===== src/rtl/vid_timing_pkg.sv =====
// Video timing mode table shared by the timing generator and anything that
// needs to know the geometry of a mode.
package vid_timing_pkg;

    localparam int FW = 12;

    typedef struct packed {
        logic [FW-1:0] h_act;
        logic [FW-1:0] h_fp;
        logic [FW-1:0] h_sync;
        logic [FW-1:0] h_tot;
        logic [FW-1:0] v_act;
        logic [FW-1:0] v_fp;
        logic [FW-1:0] v_sync;
        logic [FW-1:0] v_tot;
        logic          h_pos;  // 1: hsync active high
        logic          v_pos;  // 1: vsync active high
    } mode_t;

    typedef enum logic {
        ST_IDLE = 1'b0,
        ST_PEND = 1'b1
    } vt_state_e;

    localparam mode_t MODE_TABLE [4] = '{
        '{12'd640,  12'd16,  12'd96,  12'd800,  12'd480,  12'd10, 12'd2, 12'd525,  1'b0, 1'b0},
        '{12'd1280, 12'd110, 12'd40,  12'd1650, 12'd720,  12'd5,  12'd5, 12'd750,  1'b1, 1'b1},
        '{12'd1920, 12'd88,  12'd44,  12'd2200, 12'd1080, 12'd4,  12'd5, 12'd1125, 1'b1, 1'b1},
        '{12'd800,  12'd40,  12'd128, 12'd1056, 12'd600,  12'd1,  12'd4, 12'd628,  1'b1, 1'b1}
    };

endpackage


===== src/rtl/vid_timing.sv =====
// Multi-mode raster timing generator with frame-aligned mode switching.
// Outputs are registered and describe the counter position one enabled edge earlier.
module vid_timing
    import vid_timing_pkg::*;
#(
    parameter int CW         = 12,
    parameter int RESET_MODE = 0
) (
    input  logic          clk_pix,
    input  logic          rst_pix,
    input  logic          enable,
    input  logic [1:0]    mode_req,
    input  logic          mode_load,
    output logic          mode_ack,
    output logic [1:0]    cur_mode,
    output logic [CW-1:0] sx,
    output logic [CW-1:0] sy,
    output logic          hsync,
    output logic          vsync,
    output logic          de,
    output logic          line_start,
    output logic          frame_start
);

    localparam logic [1:0] RST_MODE   = 2'(RESET_MODE);
    localparam mode_t      RST_TIMING = MODE_TABLE[RST_MODE];

    vt_state_e     state_q, state_d;
    logic [1:0]    pend_q, pend_d;
    logic [1:0]    mode_q, mode_d;
    logic          apply_q, apply_d;
    logic [CW-1:0] hc_q, hc_d, vc_q, vc_d;

    logic [CW-1:0] sx_q, sx_d, sy_q, sy_d;
    logic          de_q, de_d, hs_q, hs_d, vs_q, vs_d;
    logic          ls_q, ls_d, fs_q, fs_d, ack_q, ack_d;
    logic [1:0]    cur_q, cur_d;

    mode_t         m;
    logic [CW-1:0] h_act, h_tot, v_act, v_tot;
    logic [CW-1:0] hs_beg, hs_end, vs_beg, vs_end;
    logic          h_last, v_last, frame_end;

    assign m      = MODE_TABLE[mode_q];
    assign h_act  = CW'(m.h_act);
    assign h_tot  = CW'(m.h_tot);
    assign v_act  = CW'(m.v_act);
    assign v_tot  = CW'(m.v_tot);
    assign hs_beg = CW'(m.h_act) + CW'(m.h_fp);
    assign hs_end = hs_beg + CW'(m.h_sync);
    assign vs_beg = CW'(m.v_act) + CW'(m.v_fp);
    assign vs_end = vs_beg + CW'(m.v_sync);

    assign h_last    = (hc_q == h_tot - CW'(1));
    assign v_last    = (vc_q == v_tot - CW'(1));
    assign frame_end = h_last && v_last;

    // Mode-switch FSM: a load at the frame-end edge bypasses the pending register.
    always_comb begin
        state_d = state_q;
        pend_d  = pend_q;
        mode_d  = mode_q;
        apply_d = apply_q;
        if (enable) begin
            apply_d = 1'b0;
        end
        if (enable && frame_end && mode_load) begin
            mode_d  = mode_req;
            apply_d = 1'b1;
            state_d = ST_IDLE;
        end else if (mode_load) begin
            pend_d  = mode_req;
            state_d = ST_PEND;
        end else if (enable && frame_end && state_q == ST_PEND) begin
            mode_d  = pend_q;
            apply_d = 1'b1;
            state_d = ST_IDLE;
        end
    end

    always_comb begin
        hc_d  = hc_q;
        vc_d  = vc_q;
        sx_d  = sx_q;
        sy_d  = sy_q;
        de_d  = de_q;
        hs_d  = hs_q;
        vs_d  = vs_q;
        ls_d  = ls_q;
        fs_d  = fs_q;
        ack_d = ack_q;
        cur_d = cur_q;
        if (enable) begin
            sx_d  = hc_q;
            sy_d  = vc_q;
            de_d  = (hc_q < h_act) && (vc_q < v_act);
            hs_d  = ((hc_q >= hs_beg) && (hc_q < hs_end)) ? m.h_pos : ~m.h_pos;
            vs_d  = ((vc_q >= vs_beg) && (vc_q < vs_end)) ? m.v_pos : ~m.v_pos;
            ls_d  = (hc_q == '0);
            fs_d  = (hc_q == '0) && (vc_q == '0);
            ack_d = apply_q;
            cur_d = mode_q;
            hc_d  = h_last ? '0 : hc_q + CW'(1);
            if (h_last) begin
                vc_d = v_last ? '0 : vc_q + CW'(1);
            end
        end
    end

    always_ff @(posedge clk_pix or posedge rst_pix) begin
        if (rst_pix) begin
            state_q <= ST_IDLE;
            pend_q  <= RST_MODE;
            mode_q  <= RST_MODE;
            apply_q <= 1'b0;
            hc_q    <= '0;
            vc_q    <= '0;
            sx_q    <= '0;
            sy_q    <= '0;
            de_q    <= 1'b0;
            hs_q    <= ~RST_TIMING.h_pos;
            vs_q    <= ~RST_TIMING.v_pos;
            ls_q    <= 1'b0;
            fs_q    <= 1'b0;
            ack_q   <= 1'b0;
            cur_q   <= RST_MODE;
        end else begin
            state_q <= state_d;
            pend_q  <= pend_d;
            mode_q  <= mode_d;
            apply_q <= apply_d;
            hc_q    <= hc_d;
            vc_q    <= vc_d;
            sx_q    <= sx_d;
            sy_q    <= sy_d;
            de_q    <= de_d;
            hs_q    <= hs_d;
            vs_q    <= vs_d;
            ls_q    <= ls_d;
            fs_q    <= fs_d;
            ack_q   <= ack_d;
            cur_q   <= cur_d;
        end
    end

    assign sx          = sx_q;
    assign sy          = sy_q;
    assign de          = de_q;
    assign hsync       = hs_q;
    assign vsync       = vs_q;
    assign line_start  = ls_q;
    assign frame_start = fs_q;
    assign mode_ack    = ack_q;
    assign cur_mode    = cur_q;

endmodule


===== config.mk =====
export PLATFORM = asap7
export DESIGN_NAME = vid_timing
export DESIGN_NICKNAME = d
export VERILOG_FILES = /design/src/rtl/vid_timing_pkg.sv /design/src/rtl/vid_timing.sv
export SDC_FILE = /design/constraint.sdc
export NUM_CORES = 1
export LEC_CHECK = 0
export BUFFER_PORTS_ARGS = -buffer_cell BUFx2_ASAP7_75t_R
export CAP_MARGIN = 20
export CORE_MARGIN = 1
export CORE_UTILIZATION = 40
export CORNER = WC
export CTS_BUF_LIST = BUFx16f_ASAP7_75t_R
export CTS_CLUSTER_DIAMETER = 25
export DETAILED_ROUTE_END_ITERATION = 6
export GPL_ROUTABILITY_DRIVEN = 0
export PLACE_DENSITY_LB_ADDON = 0.08
export SLEW_MARGIN = 20
export SYNTH_ARGS = -nofsm -noshare
export SYNTH_HDL_FRONTEND = slang
export SYNTH_SLANG_ARGS = --single-unit

===== constraint.sdc =====
# times in ps, capacitances in fF
create_clock -name clk_pix -period 770 [get_ports clk_pix]
set_input_delay 38.5 -clock clk_pix [delete_from_list [all_inputs] [get_ports clk_pix]]
set_output_delay 38.5 -clock clk_pix [all_outputs]
set_load 1 [all_outputs]

==> metrics, run 1 <==
Routed Antenna Nets 0; cell taking the most area after synthesis DFFASRHQNx1; Pwr Density 3880 nW/µm²; fin cells 635; CP Launch Type flop; DRT iter0 DRCs 160; Area contributors post-synth DFFASRHQNx1 39%, OA21x2 7.3%, NAND2x1 6.4%, BUFx2 5.0%, AO21x1 4.8%; layout cell share with drive strength beyond 1 0.297; r2r setup slk 149 ps; Rel. slew slack 0.295; residual DRC count 0; placed insts 619; setup ws final 149 ps; Via Count 4,423; M2 wire length 563 µm; CP Capture Type flop; minimum clock period 621 ps; CTS Hold Bufs 0; Setup violations, final 0; Top Metal Used M5; clock latency on the worst-skew pair 66 ps; Reg2Reg Capture Point vc_q[11]; Worst Path Arrival 653 ps; via count of the first global-routing pass 4,015; YS warnings 1; hold_ws 8.63 ps; CTS resizes 0; Syn Inst Count 465; placed inst area 65.8 µm²; worst path required time 802 ps; design area 69.1 µm²; DP Wirelength 908 µm; Total Wirelength 1.30 mm; post-synth cell types 43; Worst Path Max Fanout 25; Layout Nets 546; DIE HEIGHT 14.3 µm; Mapped Area 60.3 µm²; Hold Path Class input port to asynchronous set/reset pin; P&R area growth vs syn 14.5%; Slew @ Worst Pin 226 ps; Max Cap Violations 0; status complete, no violations; Post-CTS Setup Repair Bufs 0; Die ar. 204 µm²; Clock Path Buffers 2; Max Clock Skew 5.32 ps; crit path from mode_q[0]; H-tree depth 3; Tot GR Track Use 0.0798; sequential share of the synthesized area 0.390; Horiz. Die Dim 14.3 µm; R2R Path Start mode_q[0]; input/output buffers 37; Worst Reg2Reg Path Length in Cells 7; Peak VDD IR 1.08 mV; final setup TNS 0 ps; RSZ-0062 raised after global routing false; Mean Syn Cell Area 0.130 µm²; Clock transition at path regs 15 ps; FFs w/ async S/R, synth 1.00; I/O pins 38; row count 45; GR Overflow Total 0; pre-CTS setup slack 158 ps; TritonCTS clock tree done; final slew viol count 0; commonest cells after routing, fill and taps aside 62 x INVx1, 62 x DFFASRHQNx1, 62 x TIEHIx1; critical path class flop to flop; Core Area 148 µm²; Final Cycle Share 0.807; max frequency 1610 MHz; Hold Fails Final Rpt 0; WL/cell 2.05 µm; drt via density 6.97; ant diodes 0; pin count of the biggest net entering global routing 35; Num CTS Buffers 9; Sink Count 62; Most used DFF post-synth DFFASRHQNx1; routed wl M3 608 µm; Initial Utilization 0.407; DR pass1 iterations 4; CTS root buf BUFx16f; Synth top area share 0.390; first-pass GRT wire length 2.09 mm; leakage power 680 nW; #FFs+latches synth 62; M4 WL 102 µm
per-layer routing:
layer,global-route usage,vias up
M7,0,-
M6,0,0
M5,0.0219,0
M4,0.0291,34
M3,0.147,202
M2,0.194,2511
M1,-,1676
worst max-delay path by stage:
| stage | end | cells after the start |
|---|---|---|
| after floorplan | pend_q[0] | 9 |
| after global placement | vc_q[11] | 6 |
| after detailed placement | vc_q[11] | 7 |
| after CTS | vc_q[11] | 7 |
| after global routing | vc_q[11] | 7 |
| final | vc_q[11] | 7 |
power by group:
group	leakage [nW]	total (mW)	switching [mW]	internal, mW
clock network	68.6	0.0988	0.0344	0.0644
logic	459	0.0725	0.0341	0.0379
registers	153	0.0967	0.0176	0.0790
total	680	0.268	0.0861	0.181
Yosys cell counts (6+ instances only):
library cell,instances
XNOR2x2,6
AND4x1,14
OR3x1,16
AO32x1,6
OR4x1,11
AND3x1,25
NOR2x1,8
AND2x2,14
NAND2x1,44
BUFx2,41
OAI21x1,12
OR2x2,6
DFFASRHQNx1,62
INVx1,61
OA21x2,43
AO21x1,33
AOI21x1,7
OA211x2,14
critical path: stages (launching register included):
cell and delay, ps:
DFFASRHQNx1 136, INVx1 80, NAND2x1 37, AO22x1 51, AO211x2 45, OR3x2 109, OR3x1 70, XOR2x2 53
state kept, by name, summed over array words and instances, names as in the netlist:
| signal | cells |
|---|---|
| sy | 12 |
| apply_q | 1 |
| sx | 12 |
| cur_mode | 2 |
| vc_q | 12 |
| pend_q | 2 |
| vsync | 1 |
| line_start | 1 |
| hsync | 1 |
| frame_start | 1 |
| state_q | 1 |
| de | 1 |
| mode_ack | 1 |
| mode_q | 2 |
| hc_q | 12 |
metrics by stage:
| step | util | power (mW) |
|---|---|---|
| after floorplan | - | 0.156 |
| after global placement | 0.443 | 0.170 |
| after detailed placement | 0.443 | 0.170 |
| after CTS | 0.466 | 0.269 |
| after global routing | 0.466 | 0.278 |
| final | 0.466 | 0.268 |
final cells by class:
cell class,count,area (µm²)
Clock buffer,9,2.89
Clock inverter,7,0.408
Timing Repair Buffer,48,3.51
Multi-Input combinational cell,294,30.6
Tie cell,62,2.71
Sequential cell,62,23.5
Tap cell,90,2.62
Fill cell,829,79.2
Inverter,63,2.83
cells by family after synthesis:
group | count (synthesis) | share of synthesized area
buffers and inverters | 108 | 0.103
and+or+nand+nor | 147 | 0.225
other | 1 | 0.000725
DFF | 62 | 0.390
AOI/OAI and AO/OA | 135 | 0.250
xor gates and xnor gates | 11 | 0.0297
adders and majority gates | 1 | 0.00218
Note: power is estimated with default switching activity, not from simulation.
==> run 2: changes to the inputs <==
Clock period 770 ps to 630 ps, I/O delays scaled along.
==> metrics, run 2 (synthesized netlist as in run 1, its figures left out) <==
Final Cycle Share 0.950; TritonCTS clock tree done; I/O pins 38; setup ws final 31.7 ps; Slew @ Worst Pin 193 ps; CP Capture Type flop; Core Area 148 µm²; RSZ-0062 raised after global routing false; Slowest Stage Delay on Critical Path 98 ps; residual DRC count 0; H-tree depth 3; final slew viol count 0; first-pass GRT wire length 2.10 mm; DP Wirelength 923 µm; Clock transition at path regs 14 ps; clock latency on the worst-skew pair 65 ps; Sink Count 62; crit path max-delay cell type DFFASRHQNx1; Rel. slew slack 0.397; Num CTS Buffers 9; cell family with most CP delay simple AND/OR/NAND/NOR gates; Peak VDD IR 1.51 mV; Pwr Density 4700 nW/µm²; max frequency 1670 MHz; CP Launch Type flop; CTS resizes 0; fin cells 645; ant diodes 0; leakage power 697 nW; DRT iter0 DRCs 129; final setup TNS 0 ps; Max Clock Skew 4.72 ps; drt via density 6.86; DIE HEIGHT 14.3 µm; Worst Reg2Reg Path Length in Cells 9; status complete, no violations; Clock Path Buffers 2; Worst Path Max Fanout 38; input/output buffers 37; via count of the first global-routing pass 4,067; layout cell share with drive strength beyond 1 0.314; Initial Utilization 0.407; P&R area growth vs syn 16.0%; Setup violations, final 0; Levels on crit path 9; CTS root buf BUFx16f; Total Wirelength 1.31 mm; DR pass1 iterations 3; critical path class flop to flop; crit-path cells BUFx3 > NOR2x1 > AND3x1 > OR3x1 > AOI21x1 > OR3x2 > BUFx2 > OR4x1 > AND3x1; row count 45; Hold Fails Final Rpt 0; Tot GR Track Use 0.0800; GR Overflow Total 0; hold path depth 3; placed insts 630; Routed Antenna Nets 0; commonest cells after routing, fill and taps aside 62 x DFFASRHQNx1, 62 x TIEHIx1, 60 x INVx1; Die ar. 204 µm²; Max Cap Violations 0; Critical path buffers and inverters 2; Horiz. Die Dim 14.3 µm; CTS Hold Bufs 0; pre-CTS setup slack 42.9 ps; r2r setup slk 32 ps; Layout Nets 557; Worst Path Arrival 629 ps; pin count of the biggest net entering global routing 61; worst path required time 661 ps; placed inst area 66.7 µm²; Post-CTS Setup Repair Bufs 0; Hold Path Class input port to flop; Pwr Total 329 µW; Via Count 4,422; design area 70.0 µm²; WL/cell 2.03 µm; Critical Path Most Common Cell AND3x1; minimum clock period 598 ps
## run 2: metrics by stage
stage | hold WS, ps | util
global route | 4.61 | 0.472
finish | 5.28 | 0.472
floorplan | 37.9 | -
detailed placement | 73.4 | 0.450
CTS | 2.27 | 0.472
global placement | 76.0 | 0.450
## run 2: final timing paths
| check | from | end |
|---|---|---|
| min in group asynchronous | rst_pix | sy[4] |
| max reg2reg | mode_q[1] | vc_q[4] |
| min reg2reg | de | de |
| max | mode_q[1] | vc_q[4] |
| max in group asynchronous | rst_pix | hc_q[6] |
| min | mode_req[1] | mode_q[1] |
## run 2: report_power, final
| part | internal (mW) | total (mW) | switching (mW) |
|---|---|---|---|
| clock network | 0.0786 | 0.120 | 0.0414 |
| logic | 0.0481 | 0.0939 | 0.0453 |
| registers | 0.0965 | 0.115 | 0.0185 |
| total | 0.223 | 0.329 | 0.105 |
## run 2: cell type report
type	count	area, µm²
repair buffers	59	4.45
multi-input cells	294	30.6
fillers	797	78.3
tie cells	62	2.71
clock inverters	6	0.394
well taps	90	2.62
flip-flops and latches	62	23.5
clock buffers	9	2.89
inverters	63	2.83
## run 2: worst min-delay path: cells and delay by family
kind	cells	cell delay (ps)
buffers and inverters	1	26
AOI/OAI and AO/OA	2	31
## run 2: per-layer routing
metal	track usage	up-vias	routed length (µm)
M7	0	-	0
M6	0	0	0
M5	0.0271	0	33
M4	0.0185	31	82
M3	0.149	212	623
M2	0.197	2482	568
M1	-	1697	-
==> run 3: changes to the inputs <==
--- a/config.mk
+++ b/config.mk
@@ -17,2 +17,3 @@
 export PLACE_DENSITY_LB_ADDON = 0.08
+export RECOVER_POWER = 25
 export SLEW_MARGIN = 20
==> constraint.sdc (replaced) <==
# times in ps, capacitances in fF
create_clock -name clk_pix -period 630 [get_ports clk_pix]
set_input_delay 63 -clock clk_pix [delete_from_list [all_inputs] [get_ports clk_pix]]
set_output_delay 63 -clock clk_pix [all_outputs]
set_load 1 [all_outputs]
==> metrics, run 3 (synthesized netlist as in run 1, its figures left out) <==
commonest cells after routing, fill and taps aside 62 x INVx1, 62 x DFFASRHQNx1, 62 x TIEHIx1; Max Clock Skew 4.54 ps; Critical Path Most Common Cell AND3x1; Total Wirelength 1.30 mm; Via Count 4,449; first-pass GRT wire length 2.09 mm; Hold Fails Final Rpt 0; critical path class flop to flop; hold path depth 3; Sink Count 62; Worst Path Arrival 599 ps; crit path max-delay cell type DFFASRHQNx1; Max Cap Violations 0; Multi-input gate area 30.6 µm²; Setup violations, final 0; Clock transition at path regs 14 ps; Slowest Stage Delay on Critical Path 99 ps; Initial Utilization 0.407; placed inst area 66.7 µm²; Pwr Density 4750 nW/µm²; RSZ-0062 raised after global routing false; Peak VDD IR 1.83 mV; design area 70.1 µm²; final setup TNS 0 ps; max frequency 1760 MHz; Clock Path Buffers 2; leakage power 700 nW; GR Overflow Total 0; DRT iter0 DRCs 101; FILL cells 819; pin count of the biggest net entering global routing 61; DR pass1 iterations 4; CP Launch Type flop; Worst Reg2Reg Path Length in Cells 8; cell family with most CP delay simple AND/OR/NAND/NOR gates; drt via density 6.89; residual DRC count 0; GRT busiest layer M2; Slew @ Worst Pin 540 ps; P&R area growth vs syn 16.2%; Critical path buffers and inverters 2; Die ar. 204 µm²; Routed Antenna Nets 0; row count 45; Core Area 148 µm²; WL/cell 2.02 µm; input/output buffers 37; Final Cycle Share 0.901; H-tree depth 3; Num CTS Buffers 9; Worst Hold Path EP mode_q[1]; Reg2Reg Capture Point hc_q[4]; clock latency on the worst-skew pair 66 ps; crit-path cells BUFx5 > NOR2x1 > AND3x1 > OR3x1 > AOI21x1 > OR3x2 > BUFx2 > AND3x1; Layout Nets 557; CTS root buf BUFx16f; status finished, violations left; CTS Hold Bufs 0; DIE HEIGHT 14.3 µm; Rel. slew slack -0.688; M2 usage 0.200; ant diodes 0; DP Wirelength 926 µm; Hold Path Class input port to flop; Horiz. Die Dim 14.3 µm; Tot GR Track Use 0.0802; I/O pins 38; layout cell share with drive strength beyond 1 0.311; R2R Path Start mode_q[1]; minimum clock period 568 ps; via count of the first global-routing pass 4,080; Hold Startpoint mode_req[1]; failing checks max-slew violations; final slew viol count 40; Worst Path Max Fanout 38; M3 Use GR 0.147; CTS resizes 0; M4 usage 0.0247; TritonCTS clock tree done; r2r setup slk 62 ps; worst path required time 661 ps; CP Capture Type flop; register area 23.5 µm²; Post-CTS Setup Repair Bufs 0
==> run 3: cell types whose count changed in the layout (fill, tap and decap cells not counted) <==
cell / previous run / this run
BUFx3: 2 / 1
BUFx5: 1 / 2
INVx2: 5 / 3
INVx5: 0 / 1
INVx1: 60 / 62
==> run 3: report_power, final <==
| part | switching (mW) | internal, mW |
|---|---|---|
| clock network | 0.0438 | 0.0796 |
| logic | 0.0453 | 0.0481 |
| registers | 0.0189 | 0.0966 |
==> run 3: layout make-up <==
cell class,count,area share
clock buffer,9,0.0412
clock inverter,7,0.00707
inverter,63,0.0400
multi-input combinational,294,0.436
sequential,62,0.335
tap,90,0.0375
tie,62,0.0387
timing repair buffer,59,0.0639
==> run 3: worst max path at each step <==
| stage | start | to | slack (ps) | cells past startpoint |
|---|---|---|---|---|
| after global placement | mode_q[0] | vc_q[11] | 74 | 7 |
| after CTS | mode_q[1] | hc_q[7] | 66 | 8 |
| after detailed placement | mode_q[0] | vc_q[11] | 71 | 7 |
| after global routing | mode_q[1] | hc_q[3] | 42 | 8 |
| after floorplan | mode_q[1] | pend_q[0] | 126 | 9 |
| final | mode_q[1] | hc_q[4] | 62 | 8 |
==> run 3: through the flow <==
| stage | power (mW) | setup slack, ps | hold WS, ps | utilization | std cells |
|---|---|---|---|---|---|
| 3_5_place_dp | 0.211 | 70.6 | 84.4 | 0.450 | 630 |
| 6_report | 0.333 | 62.3 | 34.4 | 0.473 | 646 |
| 4_1_cts | 0.335 | 66.3 | 32.8 | 0.473 | 646 |
| 3_3_place_gp | 0.210 | 74.0 | 82.3 | 0.450 | 630 |
| 2_1_floorplan | 0.191 | 126 | 69.4 | - | 526 |
| 5_1_grt | 0.345 | 42.1 | 34.5 | 0.473 | 646 |
==> run 3: layer usage <==
| metal | routed length [µm] | up-vias |
|---|---|---|
| M4 | 88 | 31 |
| M1 | - | 1698 |
| M7 | 0 | - |
| M5 | 23 | 2 |
| M2 | 582 | 2495 |
| M3 | 609 | 223 |
| M6 | 0 | 0 |
==> run 3: worst reg2reg max path: stages, from the launching register on <==
cell and delay [ps]:
DFFASRHQNx1 99, BUFx5 80, NOR2x1 48, AND3x1 35, OR3x1 45, AOI21x1 30
OR3x2 76, BUFx2 72, AND3x1 48
